`src/rtl/rfft_seq.sv`:
```
// ---------------------------------------------------------------------------
// rfft_seq : control sequencer for the 256-point radix-4 RFFT core.
//
// Owns the core's shared word address (2^ADDR_W words of 4 samples) and runs
// one frame as LOAD -> NSTAGE x (CALC + DRAIN) -> UNLOAD, then pulses done.
//
// Optional feature (compile-time macro RFFT_SEQ_BITREV_EN):
//   defined   : during UNLOAD, Addr is the base-4 digit reversal of the
//               transfer counter, so results leave in natural frequency order.
//   undefined : during UNLOAD, Addr equals the transfer counter.
//
// Ports
//   Clk        in   rising-edge clock
//   Reset_n    in   synchronous active-low reset
//   start      in   begin a frame (sampled in IDLE only)
//   abort      in   cancel the current frame, back to IDLE without done
//   in_valid   in   source has an input word
//   in_ready   out  sequencer accepts input words (LOAD)
//   out_valid  out  core output word presented (UNLOAD)
//   out_ready  in   sink takes the output word
//   Addr       out  core word address
//   Input      out  core input-buffer write strobe (in_valid & in_ready)
//   Write      out  core output-read phase enable
//   bf_en      out  issue one butterfly at Addr
//   stage      out  current butterfly stage
//   tw_base    out  twiddle exponent base of the current butterfly
//   busy       out  frame in progress
//   done       out  one-cycle pulse on frame completion
// ---------------------------------------------------------------------------
module rfft_seq #(
    parameter int ADDR_W   = 6,
    parameter int NSTAGE   = 4,
    parameter int PIPE_LAT = 3     // must be >= 1
) (
    input  logic              Clk,
    input  logic              Reset_n,
    input  logic              start,
    input  logic              abort,
    input  logic              in_valid,
    output logic              in_ready,
    output logic              out_valid,
    input  logic              out_ready,
    output logic [ADDR_W-1:0] Addr,
    output logic              Input,
    output logic              Write,
    output logic              bf_en,
    output logic [1:0]        stage,
    output logic [ADDR_W-1:0] tw_base,
    output logic              busy,
    output logic              done
);

    localparam logic [ADDR_W-1:0]  LAST_WORD  = {ADDR_W{1'b1}};
    localparam int                 DRAIN_W    = (PIPE_LAT > 1) ? $clog2(PIPE_LAT) : 1;
    localparam logic [DRAIN_W-1:0] DRAIN_LAST = DRAIN_W'(PIPE_LAT - 1);
    localparam logic [1:0]         STAGE_LAST = 2'(NSTAGE - 1);

    typedef enum logic [2:0] {
        S_IDLE,
        S_LOAD,
        S_CALC,
        S_DRAIN,
        S_UNLOAD
    } state_t;

    state_t             state_q;
    logic [ADDR_W-1:0]  cnt_q;
    logic [1:0]         stage_q;
    logic [DRAIN_W-1:0] drain_q;
    logic               in_ready_q;
    logic               out_valid_q;
    logic               write_q;
    logic               bf_en_q;
    logic               busy_q;
    logic               done_q;

`ifdef RFFT_SEQ_BITREV_EN
    // Reverse the order of the 2-bit (base-4) digits of a word address.
    function automatic logic [ADDR_W-1:0] digit_rev(input logic [ADDR_W-1:0] a);
        logic [ADDR_W-1:0] r;
        r = '0;
        for (int i = 0; i < ADDR_W / 2; i++) begin
            r[2*i +: 2] = a[ADDR_W-2-2*i +: 2];
        end
        return r;
    endfunction
`endif

    always_ff @(posedge Clk) begin
        if (!Reset_n) begin
            state_q     <= S_IDLE;
            cnt_q       <= '0;
            stage_q     <= '0;
            drain_q     <= '0;
            in_ready_q  <= 1'b0;
            out_valid_q <= 1'b0;
            write_q     <= 1'b0;
            bf_en_q     <= 1'b0;
            busy_q      <= 1'b0;
            done_q      <= 1'b0;
        end else if (abort && (state_q != S_IDLE)) begin
            // Abort beats any handshake in the same cycle: that word is dropped.
            state_q     <= S_IDLE;
            cnt_q       <= '0;
            stage_q     <= '0;
            drain_q     <= '0;
            in_ready_q  <= 1'b0;
            out_valid_q <= 1'b0;
            write_q     <= 1'b0;
            bf_en_q     <= 1'b0;
            busy_q      <= 1'b0;
            done_q      <= 1'b0;
        end else begin
            done_q <= 1'b0;
            case (state_q)
                S_IDLE: begin
                    if (start) begin
                        state_q    <= S_LOAD;
                        cnt_q      <= '0;
                        stage_q    <= '0;
                        in_ready_q <= 1'b1;
                        busy_q     <= 1'b1;
                    end
                end
                S_LOAD: begin
                    if (in_valid) begin
                        if (cnt_q == LAST_WORD) begin
                            state_q    <= S_CALC;
                            cnt_q      <= '0;
                            stage_q    <= '0;
                            in_ready_q <= 1'b0;
                            bf_en_q    <= 1'b1;
                        end else begin
                            cnt_q <= cnt_q + 1'b1;
                        end
                    end
                end
                S_CALC: begin
                    if (cnt_q == LAST_WORD) begin
                        // Counter parks at the last word until the stage is drained.
                        state_q <= S_DRAIN;
                        bf_en_q <= 1'b0;
                        drain_q <= '0;
                    end else begin
                        cnt_q <= cnt_q + 1'b1;
                    end
                end
                S_DRAIN: begin
                    if (drain_q == DRAIN_LAST) begin
                        cnt_q <= '0;
                        if (stage_q == STAGE_LAST) begin
                            state_q     <= S_UNLOAD;
                            write_q     <= 1'b1;
                            out_valid_q <= 1'b1;
                        end else begin
                            state_q <= S_CALC;
                            stage_q <= stage_q + 1'b1;
                            bf_en_q <= 1'b1;
                        end
                    end else begin
                        drain_q <= drain_q + 1'b1;
                    end
                end
                S_UNLOAD: begin
                    if (out_ready) begin
                        if (cnt_q == LAST_WORD) begin
                            state_q     <= S_IDLE;
                            cnt_q       <= '0;
                            stage_q     <= '0;
                            write_q     <= 1'b0;
                            out_valid_q <= 1'b0;
                            busy_q      <= 1'b0;
                            done_q      <= 1'b1;
                        end else begin
                            cnt_q <= cnt_q + 1'b1;
                        end
                    end
                end
                default: begin
                    state_q <= S_IDLE;
                end
            endcase
        end
    end

    // Address mapping: only UNLOAD may remap the counter.
    always_comb begin
        Addr = cnt_q;
`ifdef RFFT_SEQ_BITREV_EN
        if (state_q == S_UNLOAD) begin
            Addr = digit_rev(cnt_q);
        end
`endif
    end

    // (Addr mod 4^(3-stage)) << 2*stage equals Addr << 2*stage truncated to
    // ADDR_W bits, so the shift alone drops the unwanted high digits.
    assign tw_base   = (state_q == S_CALC) ? (cnt_q << {stage_q, 1'b0}) : '0;

    assign Input     = in_valid & in_ready_q;
    assign in_ready  = in_ready_q;
    assign out_valid = out_valid_q;
    assign Write     = write_q;
    assign bf_en     = bf_en_q;
    assign stage     = stage_q;
    assign busy      = busy_q;
    assign done      = done_q;

endmodule

```
`config.mk`:
```
export PLATFORM = asap7
export DESIGN_NAME = rfft_seq
export DESIGN_NICKNAME = d
export VERILOG_FILES = /design/src/rtl/rfft_seq.sv
export SDC_FILE = /design/constraint.sdc
export NUM_CORES = 1
export LEC_CHECK = 0
export ABC_AREA = 0
export BUFFER_PORTS_ARGS = -buffer_cell BUFx3_ASAP7_75t_R
export CORE_MARGIN = 1
export CORE_UTILIZATION = 50
export CORNER = WC
export CTS_BUF_LIST = BUFx2_ASAP7_75t_R
export CTS_CLUSTER_SIZE = 25
export DETAILED_ROUTE_END_ITERATION = 10
export GPL_ROUTABILITY_DRIVEN = 0
export GPL_TIMING_DRIVEN = 0
export PLACE_DENSITY = 0.76
export SKIP_CTS_REPAIR_TIMING = 1
export SYNTH_ARGS = -nofsm -noshare
export SYNTH_HDL_FRONTEND = slang
export SYNTH_SLANG_ARGS = --single-unit
```
`constraint.sdc`:
```
# times in ps, capacitances in fF
create_clock -name Clk -period 390 [get_ports Clk]
set_input_delay 78 -clock Clk [delete_from_list [all_inputs] [get_ports Clk]]
set_output_delay 78 -clock Clk [all_outputs]
set_load 5 [all_outputs]
```
==> results of run 1 <==
[layer usage]
metal | vias up | share of wire (%) | global-route usage [%]
M7 | - | 0 | 0
M3 | 156 | 52 | 17.25
M4 | 10 | 13 | 2.541
M1 | 800 | - | -
M2 | 1086 | 33 | 17.18
M6 | 0 | 0 | 0
M5 | 0 | 1.3 | 2.046
[worst min-delay path: cells and delay by family]
family,cells,cell delay (ps)
AO/OA/AOI/OAI,2,40
buffers and inverters,1,26
[path summary, 6_finish.rpt]
kind | slack (ps) | start | to
setup / recovery | -73 | state_q[2]$_SDFFE_PP0P_ | tw_base[3]
hold reg to reg | 87 | busy$_SDFFE_PP0P_ | busy$_SDFFE_PP0P_
setup reg to reg | -68 | state_q[2]$_SDFFE_PP0P_ | Addr[2]$_SDFFE_PP0P_
hold / removal | 46 | Reset_n | Addr[5]$_SDFFE_PP0P_
[final cells by class]
type,count,area (um2)
Multi-Input combinational cell,130,14.24
Fill cell,195,10.15
Timing Repair Buffer,67,6.226
Sequential cell,18,5.249
Buffer,12,1.648
Tap cell,46,1.341
Inverter,21,1.050
Clock buffer,3,0.2187
Clock inverter,1,0.05832
Timing Repair inverter,1,0.05832
[state kept, by name (all words and copies together), names as in the netlist]
| signal | count |
|---|---|
| state_q | 3 |
| busy | 1 |
| drain_q | 2 |
| Write | 1 |
| stage | 2 |
| bf_en | 1 |
| in_ready | 1 |
| Addr | 6 |
| done | 1 |
[Yosys cell counts, drive strengths merged]
| master | count |
|---|---|
| INV | 21 |
| DFFHQN | 18 |
| NAND2 | 17 |
| BUF | 16 |
| AND3 | 14 |
| AND2 | 13 |
| OA21 | 13 |
| OA211 | 11 |
| AO21 | 7 |
| AND4 | 6 |
| OR3 | 6 |
| OR4 | 6 |
| NOR2 | 5 |
| AND5 | 4 |
| AO221 | 3 |
| AOI21 | 3 |
| OAI21 | 3 |
| AO32 | 2 |
| OA22 | 2 |
| OA31 | 2 |
| OR2 | 2 |
| XOR2 | 2 |
| AO22 | 1 |
| AO31 | 1 |
| AOI211 | 1 |
| AOI221 | 1 |
| AOI22 | 1 |
| OA221 | 1 |
| OAI22 | 1 |
| OR5 | 1 |
[kinds of logic after synthesis]
kind of cell	synth area share [%]
xor+xnor	1.507
compound gates	30.96
flops	24.66
buf+inv	10.68
simple gates	32.19
[through the flow]
| step | area, um2 | hold WS [ps] |
|---|---|---|
| global route | 30.09 | 47.25 |
| global placement | 25.03 | 86.13 |
| detailed placement | 25.03 | 87.78 |
| finish | 30.09 | 46.30 |
| CTS | 25.31 | 42.82 |
| floorplan | 21.42 | 82.51 |
[power groups by stage]
stage | clock [mW] | combinational [mW] | sequential (mW)
finish | 0.0215 | 0.144 | 0.0551
global route | 0.0225 | 0.149 | 0.0553
detailed placement | 0 | 0.112 | 0.0583
floorplan | 0 | 0.0964 | 0.0575
global placement | 0 | 0.112 | 0.0582
CTS | 0.0214 | 0.113 | 0.0562
==> results_dict.tcl, run 1 <==
set metrics [dict create \
    status "finished, violations left" \
    violations "negative setup slack" \
    grt_max_degree 11 \
    grt_pass1_wl_um 733 \
    path_buf_inv 3 \
    path_max_fanout 7 \
    synth.distinct_cells 34 \
    yosysWarnings 1 \
    cts_buffers 3 \
    rsz0062_at_grt "true" \
    setup_ws_ps -72.96 \
    setup.worst_path.start_class "flop" \
    instances_no_fill 299 \
    crit_required_ps 312 \
    cpMostUsedCell "BUFx6f" \
    period_share_pct 118.7 \
    comb_power_share_pct 65.3 \
    start_util_pct 52.90 \
    place_inst 256 \
    port_buffers 26 \
    drv_cap 0 \
    final_util_pct 74.78 \
    hpwlAfterDp_um 349.2 \
    vias 2052 \
    wl_m4_um 70 \
    power_density_nw_per_um2 7344 \
    io_pins 27 \
    grt_usage_pct 8.087 \
    die_h_um 8.524 \
    p_seq_share_pct 24.9 \
    p_int_uw 131.5 \
    syn_avg_cell_area_um2 0.1157 \
    clk_latency_ps 70 \
    drtIter0Drc 28 \
    p_sw_share_pct 40.25 \
    net-switching-power_uw 88.96 \
    slowest_delay_ps 93 \
    antenna_left 0 \
    mostFrequentLayoutCells "BUFx3 (33), BUFx2 (31), DFFHQNx1 (18), INVx1 (16), NAND2x1 (16)" \
    die_area_um2 72.66 \
    drtPass1Iterations 2 \
    path_cells "BUFx6f -> AND3x4 -> BUFx12f -> AND2x4 -> OA211x2 -> BUFx6f" \
    route.detailed.drc 0 \
    fmax_ghz 2.160 \
    core_area_um2 40.24 \
    worst_slew_pin_slew_ps 120.2 \
    drt-wirelength-per-cell_um 1.813 \
    setup_viol 23 \
    fp.dieW_um 8.524 \
    layout_min_cycle_time_ps 463.0 \
    cp_top_family "buffers and inverters" \
    wl_m3_um 282 \
    area_growth_pct 41.37 \
    via_per_inst 6.863 \
    ys_ff_latch 18 \
    nets 260 \
    hold-path-cell-count 3 \
    root_buffer "BUFx2" \
    synthTopCellsByArea "DFFHQNx1 (25%), NAND2x1 (7.0%), OA21x2 (6.2%)" \
    power_frac_clock_pct 9.8 \
    cts_htree_levels 1 \
    yosysSeqAreaShare_pct 24.66 \
    endpoint_kind "primary output" \
    p_leak_nw 509.5 \
    vdd_drop_max_mv 2.837 \
    diodes 0 \
    synth_top_area_share_pct 24.66 \
    clk_pin_slew_worst_paths_ps 55 \
    netlist_instances 184 \
    synth_nets 190 \
    yosys.area.top_type "DFFHQNx1" \
    cp.depth 6 \
    cts_tree "built" \
    finalHoldViolCount 0 \
    finalMaxSlewViolations 0 \
    maxSlewHeadroom_pct 62.43 \
    wl_m2_um 181 \
    wirelength_um 542 \
    drive_gt1_share_pct 56.52 \
    grt_overflow 0 \
    worstPathArrival_ps 385 \
    clock_sinks 18 \
    dp_worst_setup_slack_ps -49.57 \
    fin_skew_ps 6.400 \
    criticalPathCategory "reg -> out" \
    first_global_vias 1624 \
    final.setup.tns_ps -1055 \
    clockBufferDepth 2 \
    finalPower_uw 221.0 \
    reg2reg_depth 9 \
    critPathSlowestCell "DFFHQNx1" \
    synth_area_um2 21.29 \
    hp-class "in -> reg" \
    rows 23 \
    layout_commonest_cell "BUFx3" \
]
Power figures use the tool's default switching activity.
==> run 2, diff against run 1 <==
Settings changed: BUFFER_PORTS_ARGS -buffer_cell BUFx3_ASAP7_75t_R to default, CORE_UTILIZATION 50 to 40, DONT_BUFFER_PORTS from default to 1, PLACE_DENSITY 0.76 to 0.59.
==> results_dict.tcl, run 2 (synthesis gave the netlist of run 1 again) <==
set metrics [dict create \
    status "finished, violations left" \
    violations "negative setup slack" \
    hold-path-cell-count 2 \
    io_pins 27 \
    period_share_pct 118.0 \
    vdd_drop_max_mv 1.938 \
    reg2reg_to "Addr[2]$_SDFFE_PP0P_" \
    start_util_pct 41.91 \
    hpwlAfterDp_um 360.4 \
    grt_max_degree 11 \
    regArea_um2 5.249 \
    reg2reg_depth 8 \
    fillers 259 \
    cts_buffers 3 \
    setup_ws_ps -70.27 \
    clk_latency_ps 72 \
    vias 1905 \
    finalHoldViolCount 0 \
    fin_worst_hold_slack_ps 11.30 \
    placed_area_um2 22.93 \
    grt_pass1_wl_um 771 \
    wirelength_um 524 \
    die_h_um 9.294 \
    reg2reg_from "state_q[1]$_SDFFE_PP0P_" \
    clockBufferDepth 2 \
    worstPathArrival_ps 382 \
    fin_skew_ps 7.971 \
    fmax_ghz 2.173 \
    drtPass1Iterations 3 \
    port_buffers 0 \
    cts_tree "built" \
    rsz0062_at_grt "true" \
    rows 26 \
    drive_gt1_share_pct 52.65 \
    instances_no_fill 278 \
    core_area_um2 50.80 \
    drv_cap 0 \
    setup.worst_path.start_class "flop" \
    criticalPathCategory "reg -> out" \
    final_util_pct 53.42 \
    multi_input_area_um2 14.13 \
    layout_commonest_cell "BUFx2" \
    setup_viol 21 \
    worst-r2r-setup-slack_ps -53 \
    min_to "Addr[0]$_SDFFE_PP0P_" \
    die_area_um2 86.38 \
    grt_overflow 0 \
    via_per_inst 6.853 \
    route.detailed.drc 0 \
    area_growth_pct 27.46 \
    diodes 0 \
    nets 233 \
    drt-wirelength-per-cell_um 1.885 \
    hp-class "in -> reg" \
    root_buffer "BUFx2" \
    finalMaxSlewViolations 0 \
    power_density_nw_per_um2 7975 \
    fp.dieW_um 9.294 \
    p_leak_nw 409.4 \
    antenna_left 0 \
    worst_slew_pin_slew_ps 115.1 \
    path_max_fanout 5 \
    endpoint_kind "primary output" \
    largest_register_ffs 6 \
    place_inst 236 \
    clock_sinks 18 \
    maxSlewHeadroom_pct 64.05 \
    worstHoldStart "Reset_n" \
    cts_htree_levels 1 \
    drtIter0Drc 55 \
    grt_usage_pct 6.801 \
    layout_min_cycle_time_ps 460.3 \
    mostFrequentLayoutCells "BUFx2 (36), DFFHQNx1 (18), NAND2x1 (17), AND3x1 (13), OA21x2 (13)" \
    fin_area_um2 27.13 \
    first_global_vias 1572 \
    crit_required_ps 312 \
    clk_pin_slew_worst_paths_ps 59 \
]
-- run 2: power breakdown --
group / leakage [nW] / internal, mW / switching, mW
Combinational: 360 / 0.0690 / 0.0695
Sequential: 46.4 / 0.0517 / 0.00365
Clock: 3.54 / 0.00678 / 0.0153
Total: 409 / 0.128 / 0.0885
-- run 2: how the worst max path moves through the flow --
stage          slack (ps)                     from              endpoint
3_3_place_gp          -48  state_q[0]$_SDFFE_PP0P_  Addr[4]$_SDFFE_PP0P_
4_1_cts              -113  state_q[0]$_SDFFE_PP0P_            tw_base[3]
3_5_place_dp          -49  state_q[0]$_SDFFE_PP0P_  Addr[3]$_SDFFE_PP0P_
2_1_floorplan          -6     Addr[2]$_SDFFE_PP0P_  Addr[4]$_SDFFE_PP0P_
6_report              -70  state_q[2]$_SDFFE_PP0P_            tw_base[2]
5_1_grt               -83  state_q[2]$_SDFFE_PP0P_            tw_base[2]
-- run 2: layer usage --
layer / routed length, um / GRT usage, % / up-vias
M1: - / - / 745
M2: 197 / 16.10 / 1009
M3: 257 / 12.60 / 132
M4: 49 / 2.344 / 19
M5: 19 / 2.056 / 0
M6: 0 / 0 / 0
M7: 0 / 0 / -
-- run 2: area by class of cell --
type	instances	area share (%)
Tap cell	52	5.588
Clock buffer	3	0.8060
Buffer	16	7.200
Inverter	21	3.976
Timing Repair Buffer	37	10.80
Multi-Input combinational cell	130	52.07
Clock inverter	1	0.2149
Sequential cell	18	19.34
-- run 2: critical path: stages (launching register included) --
cell      delay [ps]
DFFHQNx1          89
BUFx6f            35
AND3x4            46
BUFx12f           27
AND2x4            27
OA211x2           55
BUFx6f            32
-- run 2: stage by stage --
stage	power [mW]	TNS, ps	setup WS, ps
final	0.2164	-703.4	-70.27
after global routing	0.2231	-913.7	-82.90
after detailed placement	0.1659	-429.9	-48.59
after global placement	0.1651	-402.0	-47.98
after floorplan	0.1539	-19.78	-6.213
after CTS	0.1865	-978.4	-113.2
==> run 3, diff against run 2 <==
Settings changed: CELL_PAD_IN_SITES_DETAIL_PLACEMENT from default to 1, CELL_PAD_IN_SITES_GLOBAL_PLACEMENT from default to 1, CORE_UTILIZATION 40 to 45, PLACE_DENSITY 0.59 to 0.79.
==> results_dict.tcl, run 3 (synthesis gave the netlist of run 1 again) <==
set metrics [dict create \
    via_per_inst 6.943 \
    finalHoldViolCount 0 \
    cpMostUsedCell "BUFx6f" \
    maxSlewHeadroom_pct 68.54 \
    vdd_drop_max_mv 1.692 \
    setup.worst_path.start_class "flop" \
    first_global_vias 1581 \
    placed_area_um2 22.88 \
    grt.busiest_layer "M3" \
    cp-startpoint "state_q[2]$_SDFFE_PP0P_" \
    drv_cap 0 \
    fin_area_um2 28.47 \
    fillers 365 \
    route.detailed.drc 0 \
    mostFrequentLayoutCells "BUFx2 (30), DFFHQNx1 (18), NAND2x1 (16), BUFx3 (15)" \
    antenna_left 0 \
    layout_min_cycle_time_ps 465.9 \
    reg2reg_from "state_q[2]$_SDFFE_PP0P_" \
    drt-wirelength-per-cell_um 2.118 \
    setup_viol 23 \
    fp.dieW_um 8.877 \
    instances_no_fill 279 \
    die_area_um2 78.80 \
    criticalPathCategory "reg -> out" \
    grt_overflow 0 \
    clockBufferDepth 2 \
    port_buffers 0 \
    grt_usage_pct 7.988 \
    clk_latency_ps 70 \
    regArea_um2 5.249 \
    crit_required_ps 312 \
    rsz0062_at_grt "true" \
    start_util_pct 46.35 \
    io_pins 27 \
    critPathSlowestCell "DFFHQNx1" \
    multi_input_area_um2 14.62 \
    layout_commonest_cell "BUFx2" \
    core_area_um2 45.93 \
    drtIter0Drc 31 \
    period_share_pct 119.5 \
    clock_sinks 18 \
    use_m2_pct 16.67 \
    drive_gt1_share_pct 55.02 \
    diodes 0 \
    finalPower_uw 220.1 \
    place_inst 234 \
    worstPathArrival_ps 388 \
    cts_htree_levels 1 \
    fin_worst_hold_slack_ps 15.80 \
    grt_max_degree 11 \
    clk_pin_slew_worst_paths_ps 54 \
    dp_worst_setup_slack_ps -54.03 \
    largest_register_ffs 6 \
    cp_top_family "buffers and inverters" \
    endpoint_kind "primary output" \
    rows 25 \
    drtPass1Iterations 4 \
    violations "negative setup slack" \
    cts_buffers 3 \
    hp-class "in -> reg" \
    cts_tree "built" \
    grt_pass1_wl_um 790 \
    nets 236 \
    finalMaxSlewViolations 0 \
    p_leak_nw 443.1 \
    slowest_delay_ps 91 \
    worst_slew_pin_slew_ps 100.7 \
    grt_util_m3_pct 17.51 \
    worstHoldStart "Reset_n" \
    m4_usage_pct 2.378 \
    vias 1937 \
    status "finished, violations left" \
    fin_skew_ps 6.557 \
    area_growth_pct 33.77 \
    root_buffer "BUFx2" \
    fmax_ghz 2.147 \
    path_max_fanout 7 \
    power_density_nw_per_um2 7730 \
    path_buf_inv 3 \
    setup_ws_ps -75.87 \
    wirelength_um 591 \
    path_cells "BUFx6f -> AND3x4 -> BUFx12f -> AND2x4 -> OA211x2 -> BUFx6f" \
    hpwlAfterDp_um 381.7 \
    die_h_um 8.877 \
]
==> run 3: cell types whose count changed in the layout (fill, tap and decap cells not counted), sizes merged <==
| cell | change |
|---|---|
| BUF | +3 |
| INV | +1 |
| AND2 | -1 |
==> run 3: layout make-up <==
| class | count | area share [%] |
|---|---|---|
| buffer | 15 | 7.168 |
| clock buffer | 3 | 0.7681 |
| clock inverter | 1 | 0.2048 |
| inverter | 21 | 4.045 |
| multi-input combinational | 129 | 51.36 |
| sequential | 18 | 18.43 |
| tap | 50 | 5.120 |
| timing repair buffer | 41 | 12.75 |
| timing repair inverter | 1 | 0.1536 |
==> run 3: power by group <==
group | switching (mW) | leakage [nW] | internal (mW)
clock | 0.0144 | 3.54 | 0.00676
sequential | 0.00397 | 46.4 | 0.0517
combinational | 0.0714 | 393 | 0.0715
==> run 3: per-layer routing <==
metal | part of all wire [%] | wire length, um
M2 | 35 | 209
M5 | 3.6 | 21
M3 | 52 | 309
M6 | 0 | 0
M4 | 8.5 | 50
M7 | 0 | 0
==> run 3: final timing paths <==
check | slack [ps] | end | depth (start not counted)
worst max-delay path | -76 | tw_base[3] | 6
worst min-delay path | 16 | Addr[0]$_SDFFE_PP0P_ | 2
worst max register to register | -58 | Addr[5]$_SDFFE_PP0P_ | 9
worst min register to register | 87 | busy$_SDFFE_PP0P_ | 1
==> run 3: through the flow <==
step / utilization, % / TNS, ps
after floorplan: - / -19.78
after global placement: 49.81 / -406.5
after detailed placement: 49.81 / -477.3
after CTS: 50.41 / -1013
after global routing: 62.00 / -1021
final: 62.00 / -854.6
